--- src/rtl/oven_pkg.sv ---
// oven_pkg: shared types and field widths for the oven cook timer.
//   state_t   : controller states (IDLE, ARMED, RUN, PAUSE, ALARM)
//   MIN_W     : width of the minute field
//   SEC_W     : width of the second field
//   SEC_MAX   : largest legal seconds value
package oven_pkg;

    typedef enum logic [2:0] {
        IDLE,
        ARMED,
        RUN,
        PAUSE,
        ALARM
    } state_t;

    localparam int MIN_W = 7;
    localparam int SEC_W = 6;

    localparam logic [SEC_W-1:0] SEC_MAX = 6'd59;

endpackage

--- src/rtl/tick_sync.sv ---
// tick_sync: brings an asynchronous toggle signal into the clk domain and
// turns every edge of it (rising or falling) into a one-cycle strobe.
// A toggle edge shows up as stb high during the third clk edge after it.
// Ports:
//   clk  in  system clock
//   rst  in  synchronous, active-high reset
//   tgl  in  asynchronous toggle input
//   stb  out one-cycle strobe per toggle edge
module tick_sync (
    input  logic clk,
    input  logic rst,
    input  logic tgl,
    output logic stb
);

    logic tgl_p0;
    logic tgl_p1;
    logic tgl_p2;

    // p0/p1: two-flop synchronizer; p2: previous synced value for edge detect
    always_ff @(posedge clk) begin
        if (rst) begin
            tgl_p0 <= 1'b0;
            tgl_p1 <= 1'b0;
            tgl_p2 <= 1'b0;
        end else begin
            tgl_p0 <= tgl;
            tgl_p1 <= tgl_p0;
            tgl_p2 <= tgl_p1;
        end
    end

    assign stb = tgl_p1 ^ tgl_p2;

endmodule

--- src/rtl/oven_countdown.sv ---
// oven_countdown: oven cook timer counting down MM:SS from a loaded setpoint,
// clocked by 1 ms toggle edges from the prescaler.
// Optional build macro: OVEN_DOOR_INTERLOCK_EN adds a door_open input that
// pauses a running cook, blocks start and gates the heater.
// Ports:
//   clk, rst             system clock, synchronous active-high reset
//   tick_tgl             1 ms toggle from prescaler (each edge = 1 ms)
//   set_min, set_sec     setpoint (clamped to MAX_MIN / 59 on load)
//   load/start/pause/cancel  one-cycle command pulses, cancel highest priority
//   door_open            (interlock build only) door switch, asynchronous
//   remain_min/sec       remaining time
//   running, heater_en   high in RUN (heater also gated by door in interlock build)
//   done                 one-cycle pulse on reaching 0:00
//   buzzer               high in ALARM
module oven_countdown
    import oven_pkg::*;
#(
    parameter int MS_PER_S = 1000,
    parameter int BUZZ_MS  = 3000,
    parameter int MAX_MIN  = 99
) (
    input  logic             clk,
    input  logic             rst,
    input  logic             tick_tgl,
    input  logic [MIN_W-1:0] set_min,
    input  logic [SEC_W-1:0] set_sec,
    input  logic             load,
    input  logic             start,
    input  logic             pause,
    input  logic             cancel,
`ifdef OVEN_DOOR_INTERLOCK_EN
    input  logic             door_open,
`endif
    output logic [MIN_W-1:0] remain_min,
    output logic [SEC_W-1:0] remain_sec,
    output logic             running,
    output logic             heater_en,
    output logic             done,
    output logic             buzzer
);

    localparam int MS_W   = $clog2(MS_PER_S);
    localparam int BUZZ_W = $clog2(BUZZ_MS + 1);

    localparam logic [MS_W-1:0]   MS_LAST   = MS_W'(MS_PER_S - 1);
    localparam logic [BUZZ_W-1:0] BUZZ_LAST = BUZZ_W'(BUZZ_MS - 1);

    function automatic logic [MIN_W-1:0] clamp_min(input logic [MIN_W-1:0] m);
        return (m > MIN_W'(MAX_MIN)) ? MIN_W'(MAX_MIN) : m;
    endfunction

    function automatic logic [SEC_W-1:0] clamp_sec(input logic [SEC_W-1:0] s);
        return (s > SEC_MAX) ? SEC_MAX : s;
    endfunction

    state_t             state, state_n;
    logic [MIN_W-1:0]   min_n;
    logic [SEC_W-1:0]   sec_n;
    logic [MS_W-1:0]    ms_cnt, ms_n;
    logic [BUZZ_W-1:0]  buzz_cnt, buzz_n;
    logic               done_n;
    logic               ms_stb;
    logic               start_ok;
    logic               door_hold;

    tick_sync u_tick_sync (
        .clk (clk),
        .rst (rst),
        .tgl (tick_tgl),
        .stb (ms_stb)
    );

`ifdef OVEN_DOOR_INTERLOCK_EN
    logic door_p0;
    logic door_p1;

    always_ff @(posedge clk) begin
        if (rst) begin
            door_p0 <= 1'b0;
            door_p1 <= 1'b0;
        end else begin
            door_p0 <= door_open;
            door_p1 <= door_p0;
        end
    end

    assign door_hold = door_p1;
    assign start_ok  = start & ~door_p1;
`else
    assign door_hold = 1'b0;
    assign start_ok  = start;
`endif

    always_comb begin
        state_n = state;
        min_n   = remain_min;
        sec_n   = remain_sec;
        ms_n    = ms_cnt;
        buzz_n  = buzz_cnt;
        done_n  = 1'b0;

        if (cancel) begin
            state_n = IDLE;
            min_n   = '0;
            sec_n   = '0;
        end else begin
            case (state)
                IDLE: begin
                    if (!pause && !start && load) begin
                        min_n   = clamp_min(set_min);
                        sec_n   = clamp_sec(set_sec);
                        state_n = ARMED;
                    end
                end
                ARMED: begin
                    if (pause) begin
                        state_n = ARMED;
                    end else if (start) begin
                        if (start_ok && (remain_min != '0 || remain_sec != '0)) begin
                            ms_n    = '0;
                            state_n = RUN;
                        end
                    end else if (load) begin
                        min_n = clamp_min(set_min);
                        sec_n = clamp_sec(set_sec);
                    end
                end
                RUN: begin
                    // a strobe coinciding with pause (or an open door) is dropped
                    if (pause || door_hold) begin
                        state_n = PAUSE;
                    end else if (ms_stb) begin
                        if (ms_cnt == MS_LAST) begin
                            ms_n = '0;
                            if (remain_sec != '0) begin
                                sec_n = remain_sec - SEC_W'(1);
                            end else begin
                                sec_n = SEC_MAX;
                                min_n = remain_min - MIN_W'(1);
                            end
                            if (remain_min == '0 && remain_sec == SEC_W'(1)) begin
                                done_n  = 1'b1;
                                buzz_n  = '0;
                                state_n = ALARM;
                            end
                        end else begin
                            ms_n = ms_cnt + MS_W'(1);
                        end
                    end
                end
                PAUSE: begin
                    if (!pause && start_ok) begin
                        state_n = RUN;
                    end
                end
                ALARM: begin
                    if (ms_stb) begin
                        if (buzz_cnt == BUZZ_LAST) begin
                            state_n = IDLE;
                        end else begin
                            buzz_n = buzz_cnt + BUZZ_W'(1);
                        end
                    end
                end
                default: state_n = IDLE;
            endcase
        end
    end

    // register stage: state, counters and registered outputs
    always_ff @(posedge clk) begin
        if (rst) begin
            state      <= IDLE;
            remain_min <= '0;
            remain_sec <= '0;
            ms_cnt     <= '0;
            buzz_cnt   <= '0;
            running    <= 1'b0;
            heater_en  <= 1'b0;
            done       <= 1'b0;
            buzzer     <= 1'b0;
        end else begin
            state      <= state_n;
            remain_min <= min_n;
            remain_sec <= sec_n;
            ms_cnt     <= ms_n;
            buzz_cnt   <= buzz_n;
            running    <= (state_n == RUN);
            heater_en  <= (state_n == RUN) & ~door_hold;
            done       <= done_n;
            buzzer     <= (state_n == ALARM);
        end
    end

endmodule

--- config.mk ---
export PLATFORM = asap7
export DESIGN_NAME = oven_countdown
export DESIGN_NICKNAME = d
export VERILOG_FILES = /design/src/rtl/oven_pkg.sv /design/src/rtl/tick_sync.sv /design/src/rtl/oven_countdown.sv
export SDC_FILE = /design/constraint.sdc
export NUM_CORES = 1
export LEC_CHECK = 0
export BUFFER_PORTS_ARGS = -buffer_cell BUFx2_ASAP7_75t_R
export CORE_ASPECT_RATIO = 0.7
export CORE_UTILIZATION = 30
export CORNER = BC
export CTS_BUF_LIST = BUFx16f_ASAP7_75t_R
export CTS_CLUSTER_SIZE = 25
export DETAILED_ROUTE_END_ITERATION = 8
export RECOVER_POWER = 100
export SLEW_MARGIN = 20
export SYNTH_ARGS = -nofsm -noshare
export SYNTH_HDL_FRONTEND = slang
export SYNTH_SLANG_ARGS = --single-unit
--- constraint.sdc ---
# times in ps, capacitances in fF
create_clock -name clk -period 580 [get_ports clk]
set_input_delay 87 -clock clk [delete_from_list [all_inputs] [get_ports clk]]
set_output_delay 87 -clock clk [all_outputs]
set_load 5 [all_outputs]
--- asap7_excerpts/config.mk ---
# Excerpt of asap7/config.mk
# A value set with ?= is a default, which the design's own settings replace.
export DONT_USE_CELLS          = *x1p*_ASAP7* *xp*_ASAP7*
export DONT_USE_CELLS          += SDF* ICG*
export MIN_ROUTING_LAYER       ?= M2
export MIN_CLK_ROUTING_LAYER   ?= M4
export MAX_ROUTING_LAYER       ?= M7
--- asap7_excerpts/tech.lef ---
# Excerpt of asap7/lef/asap7_tech_1x_201209.lef
LAYER M2
  TYPE ROUTING ;
  DIRECTION HORIZONTAL ;
  WIDTH 0.018 ;
  PITCH 0.045 0.036 ;
END M2
LAYER M3
  TYPE ROUTING ;
  DIRECTION VERTICAL ;
  PITCH 0.036 ;
  WIDTH 0.018 ;
END M3
LAYER M4
  TYPE ROUTING ;
  DIRECTION HORIZONTAL ;
  PITCH 0.048 ;
  WIDTH 0.024 ;
END M4
LAYER M5
  TYPE ROUTING ;
  DIRECTION VERTICAL ;
  PITCH 0.048 ;
  WIDTH 0.024 ;
END M5
LAYER M6
  TYPE ROUTING ;
  DIRECTION HORIZONTAL ;
  PITCH 0.064 ;
  WIDTH 0.032 ;
END M6
LAYER M7
  TYPE ROUTING ;
  DIRECTION VERTICAL ;
  PITCH 0.064 ;
  WIDTH 0.032 ;
  TYPE ROUTING ;
  DIRECTION VERTICAL ;
END M7
# Excerpt of asap7/lef/asap7sc7p5t_28_R_1x_220121a.lef
SITE asap7sc7p5t
  CLASS CORE ;
  SIZE 0.054 BY 0.270 ;
END asap7sc7p5t
--- asap7_excerpts/setRC.tcl ---
# Excerpt of asap7/setRC.tcl
# Resistance in kohm and capacitance in fF, per um of wire. Final timing uses extracted values instead.
set_layer_rc -layer M2 -resistance 4.62311E-02 -capacitance 1.84542E-01
set_layer_rc -layer M3 -resistance 3.63251E-02 -capacitance 1.53955E-01
set_layer_rc -layer M4 -resistance 2.03083E-02 -capacitance 1.89434E-01
set_layer_rc -layer M5 -resistance 1.93005E-02 -capacitance 1.71593E-01
set_layer_rc -layer M6 -resistance 1.18619E-02 -capacitance 1.76146E-01
set_layer_rc -layer M7 -resistance 1.25311E-02 -capacitance 1.47030E-01
set_wire_rc -signal -resistance 3.23151E-02 -capacitance 1.73323E-01
set_wire_rc -clock -resistance 5.13971E-02 -capacitance 1.44549E-01
--- asap7_excerpts/cells.lib ---
/* Excerpt of the cell library that the flow read, with its values unchanged. Cells: for some kinds
   of gate, the type with the most total area after synthesis of run 1. Some cells of the worst
   setup path after layout of run 1 are included. Some of that path's arcs have their delay table,
   with only the index points near the path's slews and loads. Where several tables fit an arc's
   edges, the slowest sets its delay; tables that set no delay on this path are left out. The other
   tables are samples, cut to their first index points. All files have the units and conditions of
   the first. Other cells, attributes and tables are omitted. */
/* asap7/lib/NLDM/asap7sc7p5t_OA_RVT_FF_nldm_211120.lib.gz */
library (asap7sc7p5t_OA_RVT_FF_nldm_211120) {
  delay_model : table_lookup;
  capacitive_load_unit (1,ff);
  leakage_power_unit : "1pW";
  time_unit : "1ps";
  voltage_unit : "1V";
  nom_temperature : 0;
  nom_voltage : 0.77;
  operating_conditions (PVT_0P77V_0C) {
    process : 1;
    temperature : 0;
    voltage : 0.77;
  }
  lu_table_template (delay_template_7x7_x1) {
    variable_1 : input_net_transition;
    variable_2 : total_output_net_capacitance;
  }
  cell (OA211x2_ASAP7_75t_R) {
    area : 0.11664;
    pin (Y) {
      direction : output;
      function : "(A1 * B * C) + (A2 * B * C)";
      timing () {
        related_pin : "C";
        timing_sense : positive_unate;
        timing_type : combinational;
        when : "(A1 * A2 * B)";
        cell_fall (delay_template_7x7_x1) {
          index_1 ("40, 80, 160");
          index_2 ("1.44, 2.88, 5.76");
          values ( \
            "39.046, 41.9706, 46.5695", \
            "51.105, 54.2167, 59.0118", \
            "68.6112, 72.0345, 77.2663" \
          );
        }
      }
    }
    pin (A1) {
      direction : input;
      capacitance : 0.541166;
      rise_capacitance : 0.536639;
      fall_capacitance : 0.541166;
    }
    pin (A2) {
      direction : input;
      capacitance : 0.570419;
      rise_capacitance : 0.570067;
      fall_capacitance : 0.570419;
    }
    pin (B) {
      direction : input;
      capacitance : 0.437017;
      rise_capacitance : 0.437017;
      fall_capacitance : 0.430291;
    }
    pin (C) {
      direction : input;
      capacitance : 0.447261;
      rise_capacitance : 0.447261;
      fall_capacitance : 0.439142;
    }
  }
  cell (OA21x2_ASAP7_75t_R) {
    area : 0.10206;
    leakage_power () {
      value : 118.393;
    }
    pin (Y) {
      direction : output;
      function : "(A1 * B) + (A2 * B)";
      timing () {
        related_pin : "A2";
        timing_sense : positive_unate;
        timing_type : combinational;
        cell_fall (delay_template_7x7_x1) {
          index_1 ("5, 10");
          index_2 ("1.44, 2.88, 5.76");
          values ( \
            "16.8908, 19.3758, 23.4994", \
            "18.2879, 20.7219, 24.8418" \
          );
        }
      }
    }
    pin (A1) {
      direction : input;
      capacitance : 0.618357;
      rise_capacitance : 0.61012;
      fall_capacitance : 0.618357;
    }
    pin (A2) {
      direction : input;
      capacitance : 0.64849;
      rise_capacitance : 0.64849;
      fall_capacitance : 0.648421;
    }
    pin (B) {
      direction : input;
      capacitance : 0.636321;
      rise_capacitance : 0.636321;
      fall_capacitance : 0.629252;
    }
  }
  cell (OA221x2_ASAP7_75t_R) {
    area : 0.23328;
    pin (Y) {
      direction : output;
      function : "(A1 * B1 * C) + (A1 * B2 * C) + (A2 * B1 * C) + (A2 * B2 * C)";
      timing () {
        related_pin : "B1";
        timing_sense : positive_unate;
        timing_type : combinational;
        when : "(A1 * !A2 * !B2 * C)";
        cell_fall (delay_template_7x7_x1) {
          index_1 ("10, 20");
          index_2 ("11.52, 23.04, 46.08, 92.16");
          values ( \
            "38.6235, 52.5459, 79.5106, 133.122", \
            "40.8036, 54.7937, 81.7555, 135.374" \
          );
        }
      }
    }
    pin (A1) {
      direction : input;
      capacitance : 0.961795;
      rise_capacitance : 0.961795;
      fall_capacitance : 0.953844;
    }
    pin (A2) {
      direction : input;
      capacitance : 1.02501;
      rise_capacitance : 1.02501;
      fall_capacitance : 1.00875;
    }
    pin (B1) {
      direction : input;
      capacitance : 0.942725;
      rise_capacitance : 0.942725;
      fall_capacitance : 0.935752;
    }
    pin (B2) {
      direction : input;
      capacitance : 1.00898;
      rise_capacitance : 1.00898;
      fall_capacitance : 0.994162;
    }
    pin (C) {
      direction : input;
      capacitance : 0.985599;
      rise_capacitance : 0.983979;
      fall_capacitance : 0.985599;
    }
  }
}
/* asap7/lib/NLDM/asap7sc7p5t_SIMPLE_RVT_FF_nldm_211120.lib.gz */
library (asap7sc7p5t_SIMPLE_RVT_FF_nldm_250407) {
  lu_table_template (delay_template_7x7) {
    variable_1 : input_net_transition;
    variable_2 : total_output_net_capacitance;
  }
  cell (AND5x1_ASAP7_75t_R) {
    area : 0.11664;
    pin (Y) {
      direction : output;
      function : "(A * B * C * D * E)";
      timing () {
        related_pin : "D";
        timing_sense : positive_unate;
        timing_type : combinational;
        cell_fall (delay_template_7x7) {
          index_1 ("40, 80");
          index_2 ("5.76, 11.52");
          values ( \
            "38.889, 52.3186", \
            "46.7822, 60.275" \
          );
        }
      }
    }
    pin (A) {
      direction : input;
      capacitance : 0.565781;
      rise_capacitance : 0.563914;
      fall_capacitance : 0.565781;
    }
    pin (B) {
      direction : input;
      capacitance : 0.521039;
      rise_capacitance : 0.521039;
      fall_capacitance : 0.510908;
    }
    pin (C) {
      direction : input;
      capacitance : 0.519626;
      rise_capacitance : 0.519626;
      fall_capacitance : 0.508592;
    }
    pin (D) {
      direction : input;
      capacitance : 0.519304;
      rise_capacitance : 0.519304;
      fall_capacitance : 0.507665;
    }
    pin (E) {
      direction : input;
      capacitance : 0.560405;
      rise_capacitance : 0.560405;
      fall_capacitance : 0.547897;
    }
  }
  cell (NAND2x1_ASAP7_75t_R) {
    area : 0.08748;
    pin (Y) {
      direction : output;
      function : "(!A) + (!B)";
      timing () {
        related_pin : "B";
        timing_sense : negative_unate;
        timing_type : combinational;
        cell_rise (delay_template_7x7) {
          index_1 ("20, 40, 80, 160");
          index_2 ("1.44, 2.88, 5.76");
          values ( \
            "12.84, 17.2648, 25.0184", \
            "16.99, 22.7989, 31.8865", \
            "23.0692, 30.6842, 42.7136", \
            "32.0535, 42.1948, 58.0262" \
          );
        }
      }
    }
    pin (A) {
      direction : input;
      capacitance : 1.07898;
      rise_capacitance : 1.07898;
      fall_capacitance : 1.04531;
    }
    pin (B) {
      direction : input;
      capacitance : 1.08055;
      rise_capacitance : 1.07894;
      fall_capacitance : 1.08055;
    }
  }
  cell (NOR2x1_ASAP7_75t_R) {
    area : 0.08748;
    pin (Y) {
      direction : output;
      function : "(!A * !B)";
      timing () {
        related_pin : "B";
        timing_sense : negative_unate;
        timing_type : combinational;
        cell_fall (delay_template_7x7) {
          index_1 ("20, 40");
          index_2 ("5.76, 11.52");
          values ( \
            "22.5113, 35.9617", \
            "28.5541, 42.3803" \
          );
        }
      }
    }
    pin (A) {
      direction : input;
      capacitance : 1.08944;
      rise_capacitance : 1.05275;
      fall_capacitance : 1.08944;
    }
    pin (B) {
      direction : input;
      capacitance : 1.10419;
      rise_capacitance : 1.10419;
      fall_capacitance : 1.10223;
    }
  }
  cell (OR3x1_ASAP7_75t_R) {
    area : 0.08748;
    cell_leakage_power : 72.8067;
    leakage_power () {
      value : 72.8067;
    }
    pin (Y) {
      direction : output;
      function : "(A) + (B) + (C)";
    }
    pin (A) {
      direction : input;
      capacitance : 0.653695;
      rise_capacitance : 0.653695;
      fall_capacitance : 0.652467;
    }
    pin (B) {
      direction : input;
      capacitance : 0.613187;
      rise_capacitance : 0.60146;
      fall_capacitance : 0.613187;
    }
    pin (C) {
      direction : input;
      capacitance : 0.646268;
      rise_capacitance : 0.633163;
      fall_capacitance : 0.646268;
    }
  }
}
/* asap7/lib/NLDM/asap7sc7p5t_SEQ_RVT_FF_nldm_220123.lib */
library (asap7sc7p5t_SEQ_RVT_FF_nldm_220123) {
  lu_table_template (delay_template_7x7) {
    variable_1 : input_net_transition;
    variable_2 : total_output_net_capacitance;
  }
  power_lut_template (passive_power_template_7x1) {
    variable_1 : input_transition_time;
  }
  cell (DFFHQNx1_ASAP7_75t_R) {
    area : 0.2916;
    leakage_power () {
      value : 150.698;
    }
    pin (QN) {
      direction : output;
      function : "IQN";
      timing () {
        related_pin : "CLK";
        timing_sense : non_unate;
        timing_type : rising_edge;
        cell_fall (delay_template_7x7) {
          index_1 ("5, 10");
          index_2 ("11.52, 23.04");
          values ( \
            "65.2031, 92.4605", \
            "66.7169, 93.9906" \
          );
        }
      }
    }
    pin (CLK) {
      direction : input;
      capacitance : 0.52201;
      rise_capacitance : 0.517449;
      fall_capacitance : 0.52201;
      internal_power () {
        when : "(!D * !QN)";
        fall_power (passive_power_template_7x1) {
          index_1 ("5, 10, 20");
          values ( \
            "0.729938, 0.724046, 0.718802" \
          );
        }
      }
    }
    pin (D) {
      direction : input;
      capacitance : 0.62135;
      rise_capacitance : 0.62135;
      fall_capacitance : 0.619256;
    }
    ff (IQN,IQNN) {
      clocked_on : "CLK";
      next_state : "!D";
    }
  }
}
* Use of the excerpt's cells after synthesis of run 1
** Cells by type
- DFFHQNx1 :: count 43, area of all instances 12.539 um^2
- OA21x2 :: count 24, area of all instances 2.449 um^2
- OR3x1 :: count 24, area of all instances 2.100 um^2
- NAND2x1 :: count 17, area of all instances 1.487 um^2
- NOR2x1 :: count 16, area of all instances 1.400 um^2
- OA211x2 :: count 9, area of all instances 1.050 um^2
- AND5x1 :: count 8, area of all instances 0.933 um^2
- OA221x2 :: count 1, area of all instances 0.233 um^2
- types not in the excerpt (26) :: count 200, area of all instances 18.356 um^2
- total :: count 342, area of all instances 40.547 um^2

* Slew, load and delay along the final worst setup path of run 1
With extracted wires. A load is pins plus wire; the timer also models wire resistance, so a delay can differ from the table's value at that load.
** Launch
- Path type :: flip-flop to flip-flop
- Clock arrival at the launching flip-flop :: 31.6 ps
** Arcs
- DFFHQNx1 :: arc CLK -> QN, edges rise -> fall, input wire delay 0.0 ps, input transition 8.8 ps, fanout 14, load capacitance 13.48 fF, cell delay 70.0 ps
- NAND2x1 :: arc B -> Y, edges fall -> rise, input wire delay 0.7 ps, input transition 78.5 ps, fanout 3, load capacitance 2.49 fF, cell delay 28.3 ps
- NOR2x1 :: arc B -> Y, edges rise -> fall, input wire delay 0.2 ps, input transition 33.2 ps, fanout 14, load capacitance 10.98 fF, cell delay 38.2 ps
- OA211x2 :: arc C -> Y, edges fall -> fall, input wire delay 1.1 ps, input transition 67.4 ps, fanout 1, load capacitance 1.02 fF, cell delay 46.4 ps
- OA221x2 :: arc B1 -> Y, edges fall -> fall, input wire delay 0.1 ps, input transition 11.3 ps, fanout 22, load capacitance 24.23 fF, cell delay 52.0 ps
- AND5x1 :: arc D -> Y, edges fall -> fall, input wire delay 4.5 ps, input transition 72.3 ps, fanout 1, load capacitance 0.87 fF, cell delay 33.8 ps
- OA21x2 :: arc A2 -> Y, edges fall -> fall, input wire delay 0.1 ps, input transition 8.4 ps, fanout 1, load capacitance 0.75 fF, cell delay 16.6 ps
** At the end point
- Data arrival time :: 323.7 ps
- Required time :: 607.8 ps
- Setup slack :: 284.1 ps

==> results.json, run 1 <==
{
  "status": "complete, no violations",
  "ant_nets": 0,
  "max_freq_mhz": 3380,
  "io_pins": 37,
  "synth_xor_area_share_pct": 1.58,
  "nets": 386,
  "ys_ff_latch": 43,
  "via_count": 3182,
  "cts.path.max_buffers": 2,
  "first_pass_iters": 3,
  "critical_path_required_ps": 608,
  "finalSetupViolCount": 0,
  "fillers": 627,
  "rows": 35,
  "end_kind": "flop",
  "synthesis.nets": 362,
  "core_area_um2": 131,
  "synth_comb_area_leader": "simple AND/OR/NAND/NOR gates",
  "clk_latency_ps": 32,
  "gr-total-overflow": 0,
  "clk_pin_slew_worst_paths_ps": 9,
  "hp-class": "flop to flop",
  "clock_sinks": 43,
  "drc": 0,
  "rsz0062_at_grt": "false",
  "dp_hpwl_um": 624,
  "track_usage_pct": 5.59,
  "ys_warn_count": 1,
  "synth_fa_ha_area_share_pct": 0,
  "hold_buffers": 0,
  "irDropWorstVdd_v": 0.00261,
  "maxSlewHeadroom_pct": 60.0,
  "syn_avg_cell_area_um2": 0.119,
  "portBuffers": 36,
  "clock_skew_ps": 2.44,
  "slew_viol_final": 0,
  "dp_slack_ps": 283,
  "final_area_um2": 45.4,
  "final-hold-violation-count": 0,
  "gr-usage-m4_pct": 2.04,
  "worstMarginPinSlew_ps": 128,
  "dieArea_um2": 186,
  "wl_per_cell_um": 1.92,
  "synth-simple-area-share_pct": 33.3,
  "min_period_ps": 296,
  "cts_tree": "built",
  "grt.m2_usage_pct": 15.0,
  "tns_ps": 0,
  "area_growth_pct": 11.9,
  "first_global_vias": 2860,
  "drive_gt1_share_pct": 29.2,
  "finalWeightedCongestion": 0.535,
  "max_cap_violations": 0,
  "m3_usage_pct": 9.16,
  "cpPeakStageDelay_ps": 70,
  "top_usage_layer": "M2",
  "worst-setup-path-type": "flop to flop",
  "cp_slowest_cell": "DFFHQNx1",
  "dr.first_iter.drc_count": 99,
  "routed_wl_um": 839,
  "timing.final.ws_setup_ps": 284,
  "path_cells": "NAND2x1 > NOR2x1 > OA211x2 > OA221x2 > AND5x1 > OA21x2",
  "grt_start_max_net_pins": 23,
  "cts-buffers-inserted": 5,
  "synth_compound_area_share_pct": 25.3,
  "syn_inst": 342,
  "diodes": 0,
  "powerDensity_mw_per_mm2": 5840,
  "crit_fanout": 22,
  "yosysUniqueCellTypes": 34,
  "netlist_area_um2": 40.5,
  "finalPower_mw": 0.265,
  "worstSetupStartpointType": "flop",
  "crit_arrival_ps": 324,
  "cts-root-buf": "BUFx16f",
  "synth_seq_area_share_pct": 30.9,
  "p_leak_nw": 28.5,
  "htreeDepth": 2,
  "grt_pass1_wl_um": 1350,
  "fin_util_pct": 34.7,
  "routed_via_density": 7.28,
  "dpl_cell_area_um2": 43.7,
  "fin_crit_sh_pct": 51.0,
  "dieWidth_um": 15.9,
  "post-cts-setup-buffers": 0,
  "die_y_um": 11.7,
  "initial_core_util_pct": 31.0,
  "cts_resized": 0
}
[sequential cells by signal, indices dropped and copies added (netlist names)]
name	count
buzz_cnt	12
buzzer	1
done	1
heater_en	1
ms_cnt	10
remain_min	7
remain_sec	6
state	2
u_tick_sync.tgl_p0	1
u_tick_sync.tgl_p1	1
u_tick_sync.tgl_p2	1
[area by class of cell]
| type | count | area, µm² | share of cell area (%) |
|---|---|---|---|
| multi-input combinational | 233 | 24.4 | 53.7 |
| sequential | 43 | 12.5 | 27.6 |
| timing repair buffer | 36 | 2.62 | 5.78 |
| inverter | 47 | 2.06 | 4.53 |
| tap | 70 | 2.04 | 4.50 |
| clock buffer | 5 | 1.60 | 3.53 |
| clock inverter | 3 | 0.146 | 0.321 |
[path summary, 6_finish.rpt]
check	cells past startpoint	slack [ps]	start	to
setup reg to reg	6	284	state[1]	buzz_cnt[9]
hold / removal	1	35	u_tick_sync.tgl_p0	u_tick_sync.tgl_p1
setup / recovery	6	284	state[1]	buzz_cnt[9]
hold reg to reg	1	35	u_tick_sync.tgl_p0	u_tick_sync.tgl_p1
[layout by cell type (no fill, tap or decap), types with 8 or more instances in the layout]
master / instances
AOI21x1: 15
AND5x1: 8
OR3x1: 24
OR4x1: 8
AND4x1: 12
AO32x1: 8
BUFx2: 36
AND2x2: 10
AND3x1: 21
INVx1: 49
DFFHQNx1: 43
OR2x2: 12
NOR2x1: 16
OA211x2: 9
OA21x2: 24
AO21x1: 20
NAND2x1: 17
[cell usage after synthesis]
library cell  instances  area share (%)
AND2x2               10             2.2
AND2x4                2            0.72
AND3x1               21             4.5
AND4x1               11             2.8
AND4x2                1            0.29
AND5x1                8             2.3
AND5x2                2             1.4
AO211x2               1            0.58
AO21x1               20             4.3
AO32x1                8             2.3
AOI211x1              1            0.43
AOI21x1              15             4.3
AOI221x1              2             1.0
BUFx2                16             2.9
BUFx3                 1            0.22
BUFx6f                2            0.72
DFFHQNx1             43              31
INVx1                46             5.0
INVx2                 1            0.14
NAND2x1              17             3.7
NAND3x1               1            0.40
NOR2x1               16             3.5
NOR3x1                3             1.2
OA211x2               9             2.6
OA21x2               24             6.0
OA221x2               1            0.58
OAI21x1               6             1.7
OAI22x1               4             1.4
OR2x2                12             2.6
OR3x1                24             5.2
OR4x1                 8             2.0
OR5x1                 2            0.58
XNOR2x2               3             1.2
XOR2x2                1            0.40
[routing by layer]
| layer | share of wire (%) | wire length (µm) |
|---|---|---|
| M2 | 48 | 399 |
| M6 | 0 | 0 |
| M5 | 2.5 | 21 |
| M7 | 0 | 0 |
| M3 | 42 | 352 |
| M4 | 7.7 | 65 |
[cell families after synthesis]
family / Yosys count
buf+inv: 66
compound gates: 91
simple gates: 138
xor+xnor: 4
flops: 43
[critical path: cells and delay by family, from the launching register on]
kind,cells,cell delay [ps]
AO/OA/AOI/OAI,3,115
AND/OR/NAND/NOR,3,100
flip-flops,1,70
[per-stage QoR]
step	hold slack (ps)	cells
final	34.7	437
after global routing	35.0	437
after CTS	33.6	437
after detailed placement	33.3	429
after global placement	33.5	429
after floorplan	32.8	342
[power breakdown]
part	internal [mW]	total, mW	switching (mW)	leakage [nW]
Combinational	0.0113	0.0246	0.0133	19.7
Sequential	0.114	0.115	0.00126	7.08
Clock	0.0798	0.125	0.0456	1.70
No activity file was read; power rests on OpenSTA's default activity.
==> run 2, diff against run 1 <==
Clock period 580 ps to 260 ps, I/O delays scaled along.
==> results.json, run 2 (synthesis gave the netlist of run 1 again) <==
{
  "routed_wl_um": 840,
  "core_area_um2": 131,
  "grt_pass1_wl_um": 1410,
  "clk_pin_slew_worst_paths_ps": 9,
  "gr-total-overflow": 0,
  "htreeDepth": 2,
  "routed_via_density": 6.97,
  "dr.first_iter.drc_count": 55,
  "mostFrequentLayoutCells": "INVx1, DFFHQNx1, BUFx2",
  "p_leak_nw": 30.3,
  "cts_resized": 0,
  "dpl_cell_area_um2": 45.0,
  "finalWeightedCongestion": 0.542,
  "fillers": 630,
  "min_period_ps": 243,
  "via_count": 3149,
  "critical_path_required_ps": 283,
  "seqCellArea_um2": 12.5,
  "wl_per_cell_um": 1.86,
  "hold_buffers": 0,
  "drive_gt1_share_pct": 31.9,
  "final_area_um2": 46.4,
  "dp_hpwl_um": 639,
  "die_y_um": 11.7,
  "io_pins": 37,
  "powerDensity_mw_per_mm2": 12800,
  "largest_register": "buzz_cnt",
  "fin_util_pct": 35.5,
  "tns_ps": 0,
  "dieArea_um2": 186,
  "finalSetupViolCount": 0,
  "rows": 35,
  "first_global_vias": 2978,
  "diodes": 0,
  "clock_skew_ps": 2.73,
  "cts_tree": "built",
  "largest_reg_flops": 12,
  "area_growth_pct": 14.4,
  "cts-root-buf": "BUFx16f",
  "drc": 0,
  "largestRegisters": "buzz_cnt: 12 flops, ms_cnt: 10 flops, remain_min: 7 flops",
  "cts.path.max_buffers": 2,
  "dp_slack_ps": 22.0,
  "nets": 401,
  "hold_depth": 2,
  "post-cts-setup-buffers": 0,
  "first_pass_iters": 3,
  "timing.final.ws_setup_ps": 16.6,
  "multi_input_area_um2": 24.0,
  "crit_arrival_ps": 266,
  "dieWidth_um": 15.9,
  "cts-buffers-inserted": 5,
  "rsz0062_at_grt": "false",
  "grt_start_max_net_pins": 18,
  "r2r_setup_slack_ps": 17,
  "max_freq_mhz": 4110,
  "irDropWorstVdd_v": 0.00388,
  "portBuffers": 36,
  "track_usage_pct": 5.82,
  "worst-setup-path-type": "flop to flop",
  "initial_core_util_pct": 31.0,
  "timing.hold.ws_ps": 21.1,
  "status": "complete, no violations",
  "max_cap_violations": 0,
  "final_common_cell": "INVx1",
  "end_kind": "flop",
  "slew_viol_final": 0,
  "ant_nets": 0,
  "fin_crit_sh_pct": 93.6,
  "worstSetupStartpointType": "flop",
  "crit_fanout": 12,
  "worstMarginPinSlew_ps": 67.0,
  "r2r_cells": 7,
  "clock_sinks": 43,
  "maxSlewHeadroom_pct": 79.1,
  "clk_latency_ps": 33,
  "final-hold-violation-count": 0,
  "hp-class": "input pin to flop"
}
-- run 2: per-layer routing --
metal / track usage (%) / wire (µm)
M2: 15.2 / 400
M3: 9.62 / 355
M4: 2.11 / 62
M5: 1.66 / 22
M6: 0 / 0
M7: 0 / 0
-- run 2: worst max-delay path, cell delays in order (launching register included) --
cell	delay [ps]
DFFHQNx1	46
AND5x1	43
AND5x1	36
AND2x4	17
OA221x2	30
BUFx6f	21
AND4x1	23
OA21x2	16
-- run 2: stage by stage --
| stage | std cells | power (mW) |
|---|---|---|
| final | 452 | 0.592 |
| after detailed placement | 444 | 0.319 |
| after global routing | 452 | 0.608 |
| after floorplan | 342 | 0.305 |
| after global placement | 444 | 0.319 |
| after CTS | 452 | 0.598 |
-- run 2: report_power, final --
group	total (mW)	internal [mW]	switching, mW
Combinational	0.0554	0.0257	0.0296
Clock	0.280	0.178	0.102
Sequential	0.257	0.254	0.00256
Total	0.592	0.458	0.134
-- run 2: path summary, 6_finish.rpt --
kind | from | end
setup / recovery | remain_min[0] | buzz_cnt[8]
hold / removal | tick_tgl | u_tick_sync.tgl_p0
setup reg to reg | remain_min[0] | buzz_cnt[8]
hold reg to reg | u_tick_sync.tgl_p0 | u_tick_sync.tgl_p1
-- run 2: final cells by class --
type                    instances  share of cell area, %
clock inverters                 3                  0.346
repair buffers                 51                   8.52
inverters                      47                   4.43
multi-input cells             233                   51.8
clock buffers                   5                   3.46
well taps                      70                   4.40
flip-flops and latches         43                   27.0
==> run 3, diff against run 2 <==
Settings changed: SLEW_MARGIN 20 to 10.
Clock period 260 ps to 220 ps, I/O delays scaled along.
==> results.json, run 3 (synthesis gave the netlist of run 1 again) <==
{
  "cts-buffers-inserted": 5,
  "clk_pin_slew_worst_paths_ps": 9,
  "worstSetupStartpointType": "flop",
  "slew_viol_final": 0,
  "largest_register": "buzz_cnt",
  "cts-root-buf": "BUFx16f",
  "first_global_vias": 3118,
  "drive_gt1_share_pct": 39.1,
  "mostFrequentLayoutCells": "BUFx2, INVx1, DFFHQNx1",
  "r2r_setup_slack_ps": 7,
  "cts_tree": "built",
  "die_y_um": 11.7,
  "grt_pass1_wl_um": 1450,
  "diodes": 0,
  "powerDensity_mw_per_mm2": 14200,
  "routed_wl_um": 905,
  "fin_crit_sh_pct": 96.6,
  "dr.first_iter.drc_count": 68,
  "grt_start_max_net_pins": 19,
  "irDropWorstVdd_v": 0.00442,
  "htreeDepth": 2,
  "worst-setup-path-type": "flop to flop",
  "clock_skew_ps": 2.17,
  "max_cap_violations": 0,
  "fillers": 657,
  "finalWeightedCongestion": 0.536,
  "clock_sinks": 43,
  "nets": 441,
  "clk_latency_ps": 32,
  "fin_util_pct": 38.4,
  "via_count": 3397,
  "hp-class": "input pin to flop",
  "crit_fanout": 6,
  "portBuffers": 36,
  "max_freq_mhz": 4700,
  "p_leak_nw": 35.8,
  "largestRegisters": "buzz_cnt: 12 flops, ms_cnt: 10 flops, remain_min: 7 flops",
  "end_kind": "flop",
  "routed_via_density": 6.90,
  "min_period_ps": 213,
  "crit_arrival_ps": 240,
  "finalSetupViolCount": 0,
  "io_pins": 37,
  "wl_per_cell_um": 1.84,
  "drc": 0,
  "gr-total-overflow": 0,
  "timing.hold.ws_ps": 12.8,
  "track_usage_pct": 6.08,
  "cts.path.max_buffers": 2,
  "maxSlewHeadroom_pct": 84.6,
  "rows": 35,
  "dieWidth_um": 15.9,
  "largest_reg_flops": 12,
  "status": "complete, no violations",
  "ant_nets": 0,
  "final_common_cell": "BUFx2",
  "core_area_um2": 131,
  "critical_path_required_ps": 247,
  "area_growth_pct": 23.9,
  "first_pass_iters": 2,
  "final-hold-violation-count": 0,
  "initial_core_util_pct": 31.0,
  "dp_hpwl_um": 685,
  "rsz0062_at_grt": "false",
  "hold_buffers": 0,
  "worstMarginPinSlew_ps": 49.4,
  "dieArea_um2": 186
}
[run 3: cell types whose count changed in the layout (fill, tap and decap cells not counted), moves of 2 or more]
cell    change
BUFx6f      +3
INVx3       +2
BUFx2      +10
INVx2       -2
BUFx3      +26
[run 3: final timing paths]
path                         to  cells after the start                from
max               remain_min[4]                      8              buzzer
min          u_tick_sync.tgl_p0                      2            tick_tgl
max reg2reg       remain_min[4]                      8              buzzer
min reg2reg  u_tick_sync.tgl_p1                      1  u_tick_sync.tgl_p0
[run 3: critical path, cell delays in order, from the launching register on]
cell      delay (ps)
DFFHQNx1          51
BUFx6f            21
NAND2x1           11
OR3x1             14
AND4x1            34
OAI21x1           23
BUFx3             20
OA21x2            16
OA21x2            16
[run 3: report_power, final]
part	leakage, nW	internal [mW]	switching, mW
Sequential	7.08	0.300	0.00199
Combinational	26.9	0.0351	0.0379
Clock	1.74	0.212	0.125
[run 3: per-stage QoR]
step,instances,instance area [µm²],worst slack [ps],power [mW],TNS [ps]
finish,492,50.2,7.46,0.712,0
global route,492,50.2,0.916,0.727,0
CTS,491,50.4,2.29,0.718,0
detailed placement,481,48.4,-7.98,0.385,-63.7
global placement,481,48.4,-5.42,0.385,-34.7
floorplan,342,40.5,-0.796,0.360,-4.38
[run 3: final cells by class]
cell class | instances | area (µm²) | share of cell area (%)
Clock inverter | 3 | 0.190 | 0.377
Sequential cell | 43 | 12.5 | 25.0
Multi-Input combinational cell | 234 | 24.4 | 48.6
Clock buffer | 5 | 1.60 | 3.19
Inverter | 47 | 2.06 | 4.09
Tap cell | 70 | 2.04 | 4.06
Timing Repair Buffer | 90 | 7.39 | 14.7
[run 3: what timing repair did]
action | 4_1_cts | 5_1_grt
gates cloned | 0 | 1
resized for setup | 0 | 3
pin swaps | 1 | 1
setup buffers | 2 | 0
setup endpoints to repair | 8 | 15
[run 3: layer usage]
layer / GRT usage (%) / up-vias / wire [µm]
M6: 0 / 0 / 0
M5: 2.07 / 0 / 33
M3: 10.2 / 147 / 381
M1: - / 1374 / -
M4: 1.91 / 33 / 58
M7: 0 / - / 0
M2: 15.7 / 1843 / 432
